File: config.mk
export PLATFORM = asap7
export DESIGN_NAME = shift_unit_iter
export DESIGN_NICKNAME = d
export VERILOG_FILES = /design/src/rtl/shift_unit_iter.sv
export SDC_FILE = /design/constraint.sdc
export NUM_CORES = 1
export LEC_CHECK = 0
export ABC_CLOCK_PERIOD_IN_PS = 360
export BUFFER_PORTS_ARGS = -buffer_cell BUFx2_ASAP7_75t_R
export CAP_MARGIN = 20
export CELL_PAD_IN_SITES_DETAIL_PLACEMENT = 1
export CELL_PAD_IN_SITES_GLOBAL_PLACEMENT = 1
export CORE_MARGIN = 1.5
export CORE_UTILIZATION = 30
export CORNER = TC
export CTS_CLUSTER_SIZE = 40
export DETAILED_ROUTE_END_ITERATION = 6
export GPL_ROUTABILITY_DRIVEN = 0
export PLACE_DENSITY_LB_ADDON = 0.15
export SYNTH_ARGS = -nofsm -noshare
export SYNTH_HDL_FRONTEND = slang
export SYNTH_SLANG_ARGS = --single-unit
File: constraint.sdc
# times in ps, capacitances in fF
create_clock -name clk -period 360 [get_ports clk]
set_clock_uncertainty 15 [all_clocks]
set_input_delay 0 -clock clk [delete_from_list [all_inputs] [get_ports clk]]
set_output_delay 0 -clock clk [all_outputs]
set_load 1 [all_outputs]
File: src/rtl/shift_unit_iter.sv
// Multi-cycle SRL/SLL/SRA/ROR shifter that consumes at most STEP bit positions
// per clock, with valid/ready handshakes on both sides.
module shift_unit_iter #(
  parameter int WIDTH = 32,
  parameter int SHW   = 5,
  parameter int STEP  = 4
) (
  input  logic             clk,
  input  logic             rst_n,
  input  logic             in_valid,
  output logic             in_ready,
  input  logic [WIDTH-1:0] A,
  input  logic [SHW-1:0]   shift,
  input  logic [1:0]       mode,
  output logic             out_valid,
  input  logic             out_ready,
  output logic [WIDTH-1:0] res,
  output logic             busy
);

  typedef enum logic [1:0] {IDLE, SHIFT, DONE} state_e;
  typedef enum logic [1:0] {OP_SRL = 2'b00, OP_SLL = 2'b01,
                            OP_SRA = 2'b10, OP_ROR = 2'b11} op_e;

  localparam logic [SHW-1:0] STEP_W  = SHW'(STEP);
  localparam logic [SHW:0]   WIDTH_W = (SHW+1)'(WIDTH);

  state_e           state_q;
  op_e              mode_q;
  logic [WIDTH-1:0] acc_q;
  logic [SHW-1:0]   rem_q;
  logic             sign_q;
  logic             in_ready_q;
  logic             out_valid_q;
  logic             busy_q;
  logic [WIDTH-1:0] res_q;

  logic [SHW-1:0]   amt;
  logic [SHW:0]     inv_amt;
  logic [WIDTH-1:0] ones;
  logic [WIDTH-1:0] acc_d;

  // One chunk of the shift; SRA fills from the sign latched at accept so the
  // chunked result matches a one-shot arithmetic shift.
  always_comb begin
    amt     = (rem_q > STEP_W) ? STEP_W : rem_q;
    inv_amt = WIDTH_W - {1'b0, amt};
    ones    = '1;
    acc_d   = acc_q;
    unique case (mode_q)
      OP_SRL: acc_d = acc_q >> amt;
      OP_SLL: acc_d = acc_q << amt;
      OP_SRA: acc_d = (acc_q >> amt) | (sign_q ? ~(ones >> amt) : '0);
      OP_ROR: acc_d = (acc_q >> amt) | (acc_q << inv_amt);
      default: acc_d = acc_q;
    endcase
  end

  always_ff @(posedge clk) begin
    if (!rst_n) begin
      state_q     <= IDLE;
      mode_q      <= OP_SRL;
      acc_q       <= '0;
      rem_q       <= '0;
      sign_q      <= 1'b0;
      in_ready_q  <= 1'b1;
      out_valid_q <= 1'b0;
      busy_q      <= 1'b0;
      res_q       <= '0;
    end else begin
      unique case (state_q)
        IDLE: begin
          if (in_valid) begin
            acc_q      <= A;
            rem_q      <= shift;
            mode_q     <= op_e'(mode);
            sign_q     <= A[WIDTH-1];
            in_ready_q <= 1'b0;
            busy_q     <= 1'b1;
            if (shift == '0) begin
              state_q     <= DONE;
              res_q       <= A;
              out_valid_q <= 1'b1;
            end else begin
              state_q <= SHIFT;
            end
          end
        end
        SHIFT: begin
          acc_q <= acc_d;
          rem_q <= rem_q - amt;
          if (rem_q == amt) begin
            state_q     <= DONE;
            res_q       <= acc_d;
            out_valid_q <= 1'b1;
          end
        end
        DONE: begin
          if (out_ready) begin
            state_q     <= IDLE;
            out_valid_q <= 1'b0;
            in_ready_q  <= 1'b1;
            busy_q      <= 1'b0;
          end
        end
        default: state_q <= IDLE;
      endcase
    end
  end

  assign in_ready  = in_ready_q;
  assign out_valid = out_valid_q;
  assign busy      = busy_q;
  assign res       = res_q;

endmodule
==> results.tsv, run 1 <==
metric	value	unit
outcome	completed	
max incr delay on CP	71	ps
Clock Path Buffers	2	
Post-CTS Resized	0	
WL M3	1555	um
Synth Instances	803	
Synth Register Bits	77	
Final TNS setup	0	ps
core area	304.2	sq um
Synth async-reset ratio	0	%
Critical Path RT	412	ps
clock power share	9.3	%
P_sw	0.9394	mW
total grt overflow	0	
CP Launch Type	flop	
Num CTS Buffers	9	
die width	20.63	um
Hold Path Class	in2reg	
placed cells	980	
drt pass-1 iters	5	
r2r startpoint	rem_q[0]$_SDFFE_PN0P_	
Iter 0 DRT Violations	240	
GRT Resource Usage Total	9.206	%
area grow syn2layout	21.46	%
share of the yosys chip area belonging to registers	24.07	%
dpl hpwl	2409	um
post-layout min period	353.0	ps
share of cells above drive strength 1	50.35	%
largest net degree at the start of global routing	42	
final hold slack	4.092	ps
Seq pwr share	23.9	%
die area	425.7	sq um
root buf cell	BUFx4	
switching part of the total	44.26	%
Final period util	98.05	%
CTS tree	done	
max-cap violation count	0	
Detail Route Antenna Nets	0	
Tightest Pin Transition	153.6	ps
routed len/inst	2.922	um
synthesized area per cell	0.1161	sq um
Buf/Inv on CP	2	
M2 WL	1352	um
Hold Startpoint	A[29]	
final-stage net count	1041	
unrepaired setup endpoints after global routing	false	
CP top delay family	compound AO/OA/AOI/OAI gates	
synth unique cells	42	
PortBufs	77	
Worst Hold Depth	6	
CP endpoint kind	flop	
ANT cells	0	
Pleak	101.9	nW
Synth Flop Type	DFFHQNx1	
Yosys top cell by area	DFFHQNx1	
R2R cell count	7	
synth warn	1	
Comb power frac	66.8	%
vias in the first global route	8586	
Final Instance Count excl. Fillers	1131	
Hold Path End	acc_q[29]$_SDFFE_PN0P_	
io pins	78	
worst vdd ir	0.004162	V
PwrDens	18730	nW/um^2
Worst path depth	7	
H-tree Lvls	3	
internal power	1.183	mW
Clock Sinks	77	
top-count cell post-synth	OA21x2	
Commonest cells post-synth	113 x OA21x2, 83 x INVx1, 77 x DFFHQNx1	
top cell type's share of synthesized area	24.07	%
Worst-path clk slew	26	ps
synth top area cells	DFFHQNx1 24%, OA21x2 12%, AO21x1 6.4%	
cell breakdown of the critical path	BUFx3 -> NAND2x1 -> AOI211x1 -> OA21x2 -> AND2x2 -> AO32x1 -> BUFx2	
Starting Density	30.66	%
via count	9187	
Vias/cell	8.123	
Final Slew Violations	0	
WL M4	310	um
crit path DAT	405	ps
final wirelength	3305	um
CP max stage cell	DFFHQNx1	
Setup-failing EPs final	0	
Worst-Skew Late Latency	68	ps
final core occ	37.24	%
first-pass GRT wire length	4950	um
drt drc	0	
total power	2.122	mW
die height	20.63	um
crit path max fanout	17	
final hold vios	0	
# rows	64	
WS Path Type	reg2reg	
Post-Syn Area	93.27	sq um
Slew Limit Headroom	52.01	%
post-synth net total	846	
Top Layer Used	M7	
FMAX	2833	MHz
r2r endpoint	res[2]$_SDFFE_PN0P_	
Worst R2R Setup Slack	7	ps
## cells by family after synthesis
group | after synthesis | share of synthesized area [%]
buffers and inverters | 163 | 10.82
and+or+nand+nor | 220 | 22.60
AOI/OAI and AO/OA | 343 | 42.50
DFF | 77 | 24.07
## state kept, by name, indices dropped and copies added, names as in the netlist
register   cells
mode_q         2
busy           1
rem_q          5
res           32
state_q        2
acc_q         32
sign_q         1
in_ready       1
out_valid      1
## worst max path at each step
stage,from,to
6_report,rem_q[0]$_SDFFE_PN0P_,res[2]$_SDFFE_PN0P_
2_1_floorplan,mode_q[1]$_SDFFE_PN0P_,acc_q[0]$_SDFFE_PN0P_
3_5_place_dp,rem_q[0]$_SDFFE_PN0P_,res[10]$_SDFFE_PN0P_
5_1_grt,rem_q[0]$_SDFFE_PN0P_,res[13]$_SDFFE_PN0P_
4_1_cts,rem_q[0]$_SDFFE_PN0P_,res[6]$_SDFFE_PN0P_
3_3_place_gp,rem_q[0]$_SDFFE_PN0P_,res[18]$_SDFFE_PN0P_
## per-stage QoR
step / setup slack (ps) / instance area [sq um]
6_report: 7.016 / 113.3
5_1_grt: 0.4725 / 113.3
3_5_place_dp: 19.16 / 101.4
3_3_place_gp: 19.15 / 101.4
2_1_floorplan: 45.40 / 93.27
4_1_cts: 5.282 / 113.2
## power groups by stage
stage               sequential (mW)  clock [mW]  combinational [mW]
floorplan                     0.490           0                1.12
global placement              0.518           0                1.35
detailed placement            0.517           0                1.36
CTS                           0.505       0.200                1.41
global route                  0.511       0.208                1.48
finish                        0.506       0.198                1.42
## timing repair
| action | CTS | global route |
|---|---|---|
| hold buffers | 134 | 0 |
| setup buffers | 0 | 1 |
| hold endpoints to repair | 77 | 0 |
| endpoints found under the setup margin | 0 | 3 |
## layout make-up
class | count | area, sq um
fillers | 1975 | 190.9
multi-input cells | 563 | 60.73
flip-flops and latches | 77 | 22.45
repair buffers | 263 | 20.63
well taps | 128 | 3.732
inverters | 84 | 3.689
clock buffers | 15 | 1.983
clock inverters | 1 | 0.07290
## layer usage
layer	GRT usage (%)	up-vias
M4	3.014	86
M1	-	3383
M2	21.49	5116
M6	0	2
M3	18.03	598
M5	2.118	2
M7	0.07900	-
## cells in the final DEF, fill, tap and decap left out, types with 35 or more instances in the layout
cell type,netlist,routed
BUFx2,67,212
OA211x2,46,46
AND3x1,41,41
OA21x2,113,113
OR3x1,35,35
AO21x1,68,68
BUFx3,5,40
INVx1,83,83
DFFHQNx1,77,77
## worst min-delay path, stage by stage
cell	delay, ps
BUFx2	15
BUFx2	17
BUFx2	17
AO21x1	19
AND3x1	16
AO32x1	18
Note: power is estimated with default switching activity, not from simulation.
==> run 2, diff against run 1 <==
--- a/config.mk
+++ b/config.mk
@@ -5,11 +5,12 @@
 export SDC_FILE = /design/constraint.sdc
 export NUM_CORES = 1
 export LEC_CHECK = 0
+export ABC_AREA = 1
 export ABC_CLOCK_PERIOD_IN_PS = 360
 export BUFFER_PORTS_ARGS = -buffer_cell BUFx2_ASAP7_75t_R
 export CAP_MARGIN = 20
 export CELL_PAD_IN_SITES_DETAIL_PLACEMENT = 1
-export CELL_PAD_IN_SITES_GLOBAL_PLACEMENT = 1
+export CELL_PAD_IN_SITES_GLOBAL_PLACEMENT = 2
 export CORE_MARGIN = 1.5
 export CORE_UTILIZATION = 30
 export CORNER = TC
==> results.tsv, run 2 <==
metric	value	unit
final-stage net count	1134	
Final Slew Violations	0	
Num CTS Buffers	9	
final hold vios	0	
first-pass GRT wire length	4579	um
io pins	78	
placed cells	1066	
share of the yosys chip area belonging to registers	22.55	%
most common cell after layout, fill and taps aside	BUFx2	
Worst-path clk slew	25	ps
CP Launch Type	flop	
dpl hpwl	2253	um
Comb power frac	71.6	%
synth warn	1	
GRT Resource Usage Total	8.067	%
drt drc	0	
r2r startpoint	rem_q[3]$_SDFFE_PN0P_	
core area	329.2	sq um
CP max stage cell	DFFHQNx2	
worst vdd ir	0.004870	V
synth unique cells	31	
outcome	completed	
Slew Limit Headroom	31.37	%
GR M2 Demand/Resource	18.79	%
Tightest Pin Transition	219.6	ps
Final period util	97.04	%
routed len/inst	2.410	um
Synth Register Bits	77	
crit path max fanout	11	
top-count cell post-synth	AOI21x1	
clock power share	7.0	%
synth top area cells	DFFHQNx1 23%, AOI21x1 21%, OAI21x1 12%	
H-tree Lvls	3	
Final TNS setup	0	ps
top cell type's share of synthesized area	22.55	%
total grt overflow	0	
synthesized area per cell	0.1150	sq um
final core occ	37.14	%
unrepaired setup endpoints after global routing	false	
Worst R2R Setup Slack	11	ps
Final Instance Count excl. Fillers	1230	
ANT cells	0	
cell breakdown of the critical path	NAND2x2 -> NOR2x2 -> BUFx6f -> NAND2x2 -> BUFx3 -> AOI21x1 -> NOR2x1 -> AOI21x1 -> OAI21x1 -> AOI21x1 -> BUFx2	
Commonest cells post-synth	176 x AOI21x1, 104 x OAI21x1, 101 x NAND2x1	
internal power	1.167	mW
via count	8337	
Vias/cell	6.778	
Setup-failing EPs final	0	
Clock Sinks	77	
busiest layer in global routing	M2	
Worst-Skew Late Latency	68	ps
PortBufs	77	
Yosys top cell by area	DFFHQNx1	
vias in the first global route	8256	
share of cells above drive strength 1	34.76	%
die width	21.22	um
post-synth net total	909	
Clock Path Buffers	2	
PwrDens	19880	nW/um^2
Pleak	103.2	nW
Hold Path End	res[30]$_SDFFE_PN0P_	
max-cap violation count	0	
Crit path top cell by count	AOI21x1	
Synth Flop Type	DFFHQNx1	
Hold Path Class	in2reg	
die height	21.22	um
Post-Syn Area	99.58	sq um
Synth async-reset ratio	0	%
Post-DP Area	109.5	sq um
drt pass-1 iters	3	
crit path DAT	399	ps
largest net degree at the start of global routing	43	
Detail Route Antenna Nets	0	
FMAX	2862	MHz
Starting Density	30.25	%
CTS tree	done	
R2R cell count	11	
Hold Startpoint	A[30]	
GR Util M3	16.54	%
# rows	67	
filler cell count	2142	
WS Path Type	reg2reg	
post-layout min period	349.4	ps
post-route cell area	122.3	sq um
die area	450.2	sq um
CP endpoint kind	flop	
most frequent cells in the layout	223 x BUFx2, 176 x AOI21x1, 104 x OAI21x1	
total power	2.431	mW
Worst Hold Depth	7	
Synth Instances	866	
root buf cell	BUFx4	
final wirelength	2964	um
r2r endpoint	acc_q[3]$_SDFFE_PN0P_	
Iter 0 DRT Violations	35	
max incr delay on CP	78	ps
GR Util M4	2.166	%
Critical Path RT	410	ps
Seq pwr share	21.4	%
area grow syn2layout	22.77	%
P_sw	1.264	mW
switching part of the total	51.98	%
[run 2: cell count changes after synthesis, moves of 14 or more]
| cell | change |
|---|---|
| AND3x1 | -27 |
| AND4x1 | -16 |
| AO221x1 | -18 |
| AO32x1 | -34 |
| AOI21x1 | +169 |
| BUFx2 | -33 |
| BUFx3 | +14 |
| NAND2x1 | +67 |
| NOR2x1 | +39 |
| OA211x2 | -45 |
| OA21x2 | -83 |
| OAI21x1 | +94 |
| OR3x1 | -29 |
| OR4x1 | -25 |
[run 2: final cells by class]
cell class / count / area, sq um / area share, %
multi-input cells: 634 / 67.62 / 55.31
well taps: 134 / 3.907 / 3.196
clock buffers: 14 / 1.589 / 1.300
flip-flops and latches: 77 / 22.51 / 18.41
inverters: 93 / 4.184 / 3.423
clock inverters: 2 / 0.1458 / 0.1193
repair buffers: 276 / 22.29 / 18.23
[run 2: stage by stage]
stage,hold WS [ps],worst slack (ps)
2_1_floorplan,-4.161,38.36
3_3_place_gp,13.11,14.66
3_5_place_dp,13.06,12.98
4_1_cts,0.2790,3.334
5_1_grt,0.2472,0.4192
6_report,5.086,10.64
[run 2: cells by family after synthesis]
| kind of cell | share of synthesized area [%] |
|---|---|
| AOI/OAI and AO/OA | 44.41 |
| buffers and inverters | 9.605 |
| DFF | 22.55 |
| and+or+nand+nor | 23.44 |
[run 2: worst max path at each step]
stage                           from                     end  slack [ps]  cells after the start
6_report       rem_q[3]$_SDFFE_PN0P_   acc_q[3]$_SDFFE_PN0P_          11                     11
5_1_grt        rem_q[3]$_SDFFE_PN0P_   acc_q[3]$_SDFFE_PN0P_         0.4                     11
3_5_place_dp   rem_q[4]$_SDFFE_PN0P_    res[25]$_SDFFE_PN0P_          13                      9
4_1_cts        rem_q[3]$_SDFFE_PN0P_    res[12]$_SDFFE_PN0P_           3                     11
3_3_place_gp   rem_q[4]$_SDFFE_PN0P_    res[23]$_SDFFE_PN0P_          15                      9
2_1_floorplan  rem_q[3]$_SDFFE_PN0P_  acc_q[30]$_SDFFE_PN0P_          38                     10
[run 2: worst max-delay path: cells and delay by family, from the launching register on]
kind / cells / cell delay, ps
AND/OR/NAND/NOR: 4 / 97
buffers and inverters: 3 / 89
flip-flops: 1 / 78
AO/OA/AOI/OAI: 4 / 62
[run 2: power groups by stage]
stage,sequential (mW),combinational (mW),clock [mW]
after floorplan,0.508,1.39,0
after global placement,0.532,1.68,0
after detailed placement,0.532,1.68,0
after CTS,0.520,1.75,0.177
after global routing,0.528,1.84,0.185
final,0.520,1.74,0.171
[run 2: repair_timing]
item | CTS | global route
endpoints found under the setup margin | 0 | 32
gates resized for setup | 0 | 9
setup buffers | 0 | 2
endpoints found under the hold margin | 77 | 1
hold buffers | 145 | 1
[run 2: routing by layer]
metal  up-vias  wire [um]
M3         206       1457
M4          49        126
M7           -          0
M1        3349          -
M2        4733       1323
M5           0         56
M6           0          0
==> run 3, diff against run 2 <==
--- a/config.mk
+++ b/config.mk
@@ -6,7 +6,7 @@
 export NUM_CORES = 1
 export LEC_CHECK = 0
 export ABC_AREA = 1
-export ABC_CLOCK_PERIOD_IN_PS = 360
+export ABC_CLOCK_PERIOD_IN_PS = 430
 export BUFFER_PORTS_ARGS = -buffer_cell BUFx2_ASAP7_75t_R
 export CAP_MARGIN = 20
 export CELL_PAD_IN_SITES_DETAIL_PLACEMENT = 1
==> constraint.sdc (replaced) <==
# times in ps, capacitances in fF
create_clock -name clk -period 430 [get_ports clk]
set_clock_uncertainty 15 [all_clocks]
set_input_delay 0 -clock clk [delete_from_list [all_inputs] [get_ports clk]]
set_output_delay 0 -clock clk [all_outputs]
set_load 1 [all_outputs]
==> results.tsv, run 3 (synthesized netlist as in run 2, its figures left out) <==
metric	value	unit
outcome	completed	
r2r startpoint	rem_q[4]$_SDFFE_PN0P_	
CP Launch Type	flop	
Tightest Pin Transition	205.5	ps
vias in the first global route	7967	
Post-CTS Resized	0	
area grow syn2layout	19.66	%
share of cells above drive strength 1	32.87	%
die width	21.22	um
Num CTS Buffers	9	
core area	329.2	sq um
total grt overflow	0	
crit path DAT	451	ps
final hold slack	5.072	ps
final wirelength	2956	um
Hold Startpoint	A[10]	
Worst Setup SP	rem_q[4]$_SDFFE_PN0P_	
Clock Path Buffers	2	
ANT cells	0	
Worst-Skew Late Latency	69	ps
io pins	78	
Pleak	97.29	nW
PortBufs	77	
PwrDens	16620	nW/um^2
GRT Resource Usage Total	8.101	%
Vias/cell	6.792	
WS Path Type	reg2reg	
final hold vios	0	
most common cell after layout, fill and taps aside	BUFx2	
unrepaired setup endpoints after global routing	false	
FMAX	2498	MHz
dpl hpwl	2191	um
Clock Sinks	77	
Starting Density	30.25	%
H-tree Lvls	3	
Detail Route Antenna Nets	0	
drt drc	0	
GR Util M3	16.27	%
die area	450.2	sq um
Critical Path RT	480	ps
Hold Path Class	in2reg	
filler cell count	2122	
# rows	67	
root buf cell	BUFx4	
Final period util	93.10	%
final-stage net count	1112	
routed len/inst	2.447	um
largest net degree at the start of global routing	43	
final worst slack	29.69	ps
max-cap violation count	0	
die height	21.22	um
drt pass-1 iters	3	
Worst-path clk slew	25	ps
Final Slew Violations	0	
post-route cell area	119.2	sq um
Setup WS pre-CTS	55.19	ps
Worst R2R Setup Slack	30	ps
Iter 0 DRT Violations	63	
GR M2 Demand/Resource	19.14	%
crit path max fanout	35	
Post-DP Area	107.1	sq um
Final TNS setup	0	ps
CP endpoint kind	flop	
post-layout min period	400.3	ps
Slew Limit Headroom	35.79	%
Setup-failing EPs final	0	
worst vdd ir	0.003808	V
via count	8205	
CTS tree	done	
busiest layer in global routing	M2	
GR Util M4	1.834	%
most frequent cells in the layout	224 x BUFx2, 176 x AOI21x1, 104 x OAI21x1	
first-pass GRT wire length	4567	um
-- run 3: through the flow --
stage                     power [mW]  util, %  std cells
after floorplan                1.586        -        866
after global placement         1.799    32.53       1049
after detailed placement       1.796    32.53       1049
after CTS                      2.001    36.18       1207
after global routing           2.082    36.20       1208
final                          1.980    36.20       1208
-- run 3: cell type report --
type,count,area [sq um],area share (%)
Inverter,93,4.170,3.499
Clock buffer,16,1.648,1.383
Sequential cell,77,22.45,18.84
Timing Repair Buffer,254,19.42,16.30
Multi-Input combinational cell,634,67.56,56.70
Tap cell,134,3.907,3.279
-- run 3: what timing repair did --
item	CTS	global route
setup buffers	0	0
hold buffers	142	1
setup endpoints to repair	0	0
endpoints found under the hold margin	77	1
-- run 3: report_power, final --
part / leakage [nW] / switching, mW / total [mW] / internal [mW]
clock network: 1.93 / 0.0771 / 0.142 / 0.0648
logic: 78.0 / 0.898 / 1.40 / 0.502
registers: 17.4 / 0.0731 / 0.439 / 0.365
-- run 3: final timing paths --
check / to / cells past startpoint
max: acc_q[2]$_SDFFE_PN0P_ / 10
min: acc_q[10]$_SDFFE_PN0P_ / 7
max reg2reg: acc_q[2]$_SDFFE_PN0P_ / 10
min reg2reg: in_ready$_SDFFE_PN1P_ / 1
-- run 3: layer usage --
layer / part of all wire (%) / wire [um]
M7: 0 / 0
M6: 0 / 0
M5: 2.2 / 66
M4: 4.3 / 126
M3: 48 / 1421
M2: 45 / 1341
-- run 3: worst max-delay path, stage by stage, from the launching register on --
cell and delay, ps:
DFFHQNx1 77, NAND3x2 61, NOR2x2 21, BUFx6f 41, NAND2x1 44, AO21x1 29, AOI21x1 13, OAI22x1 15
BUFx2 28, AOI21x1 10, BUFx2 23
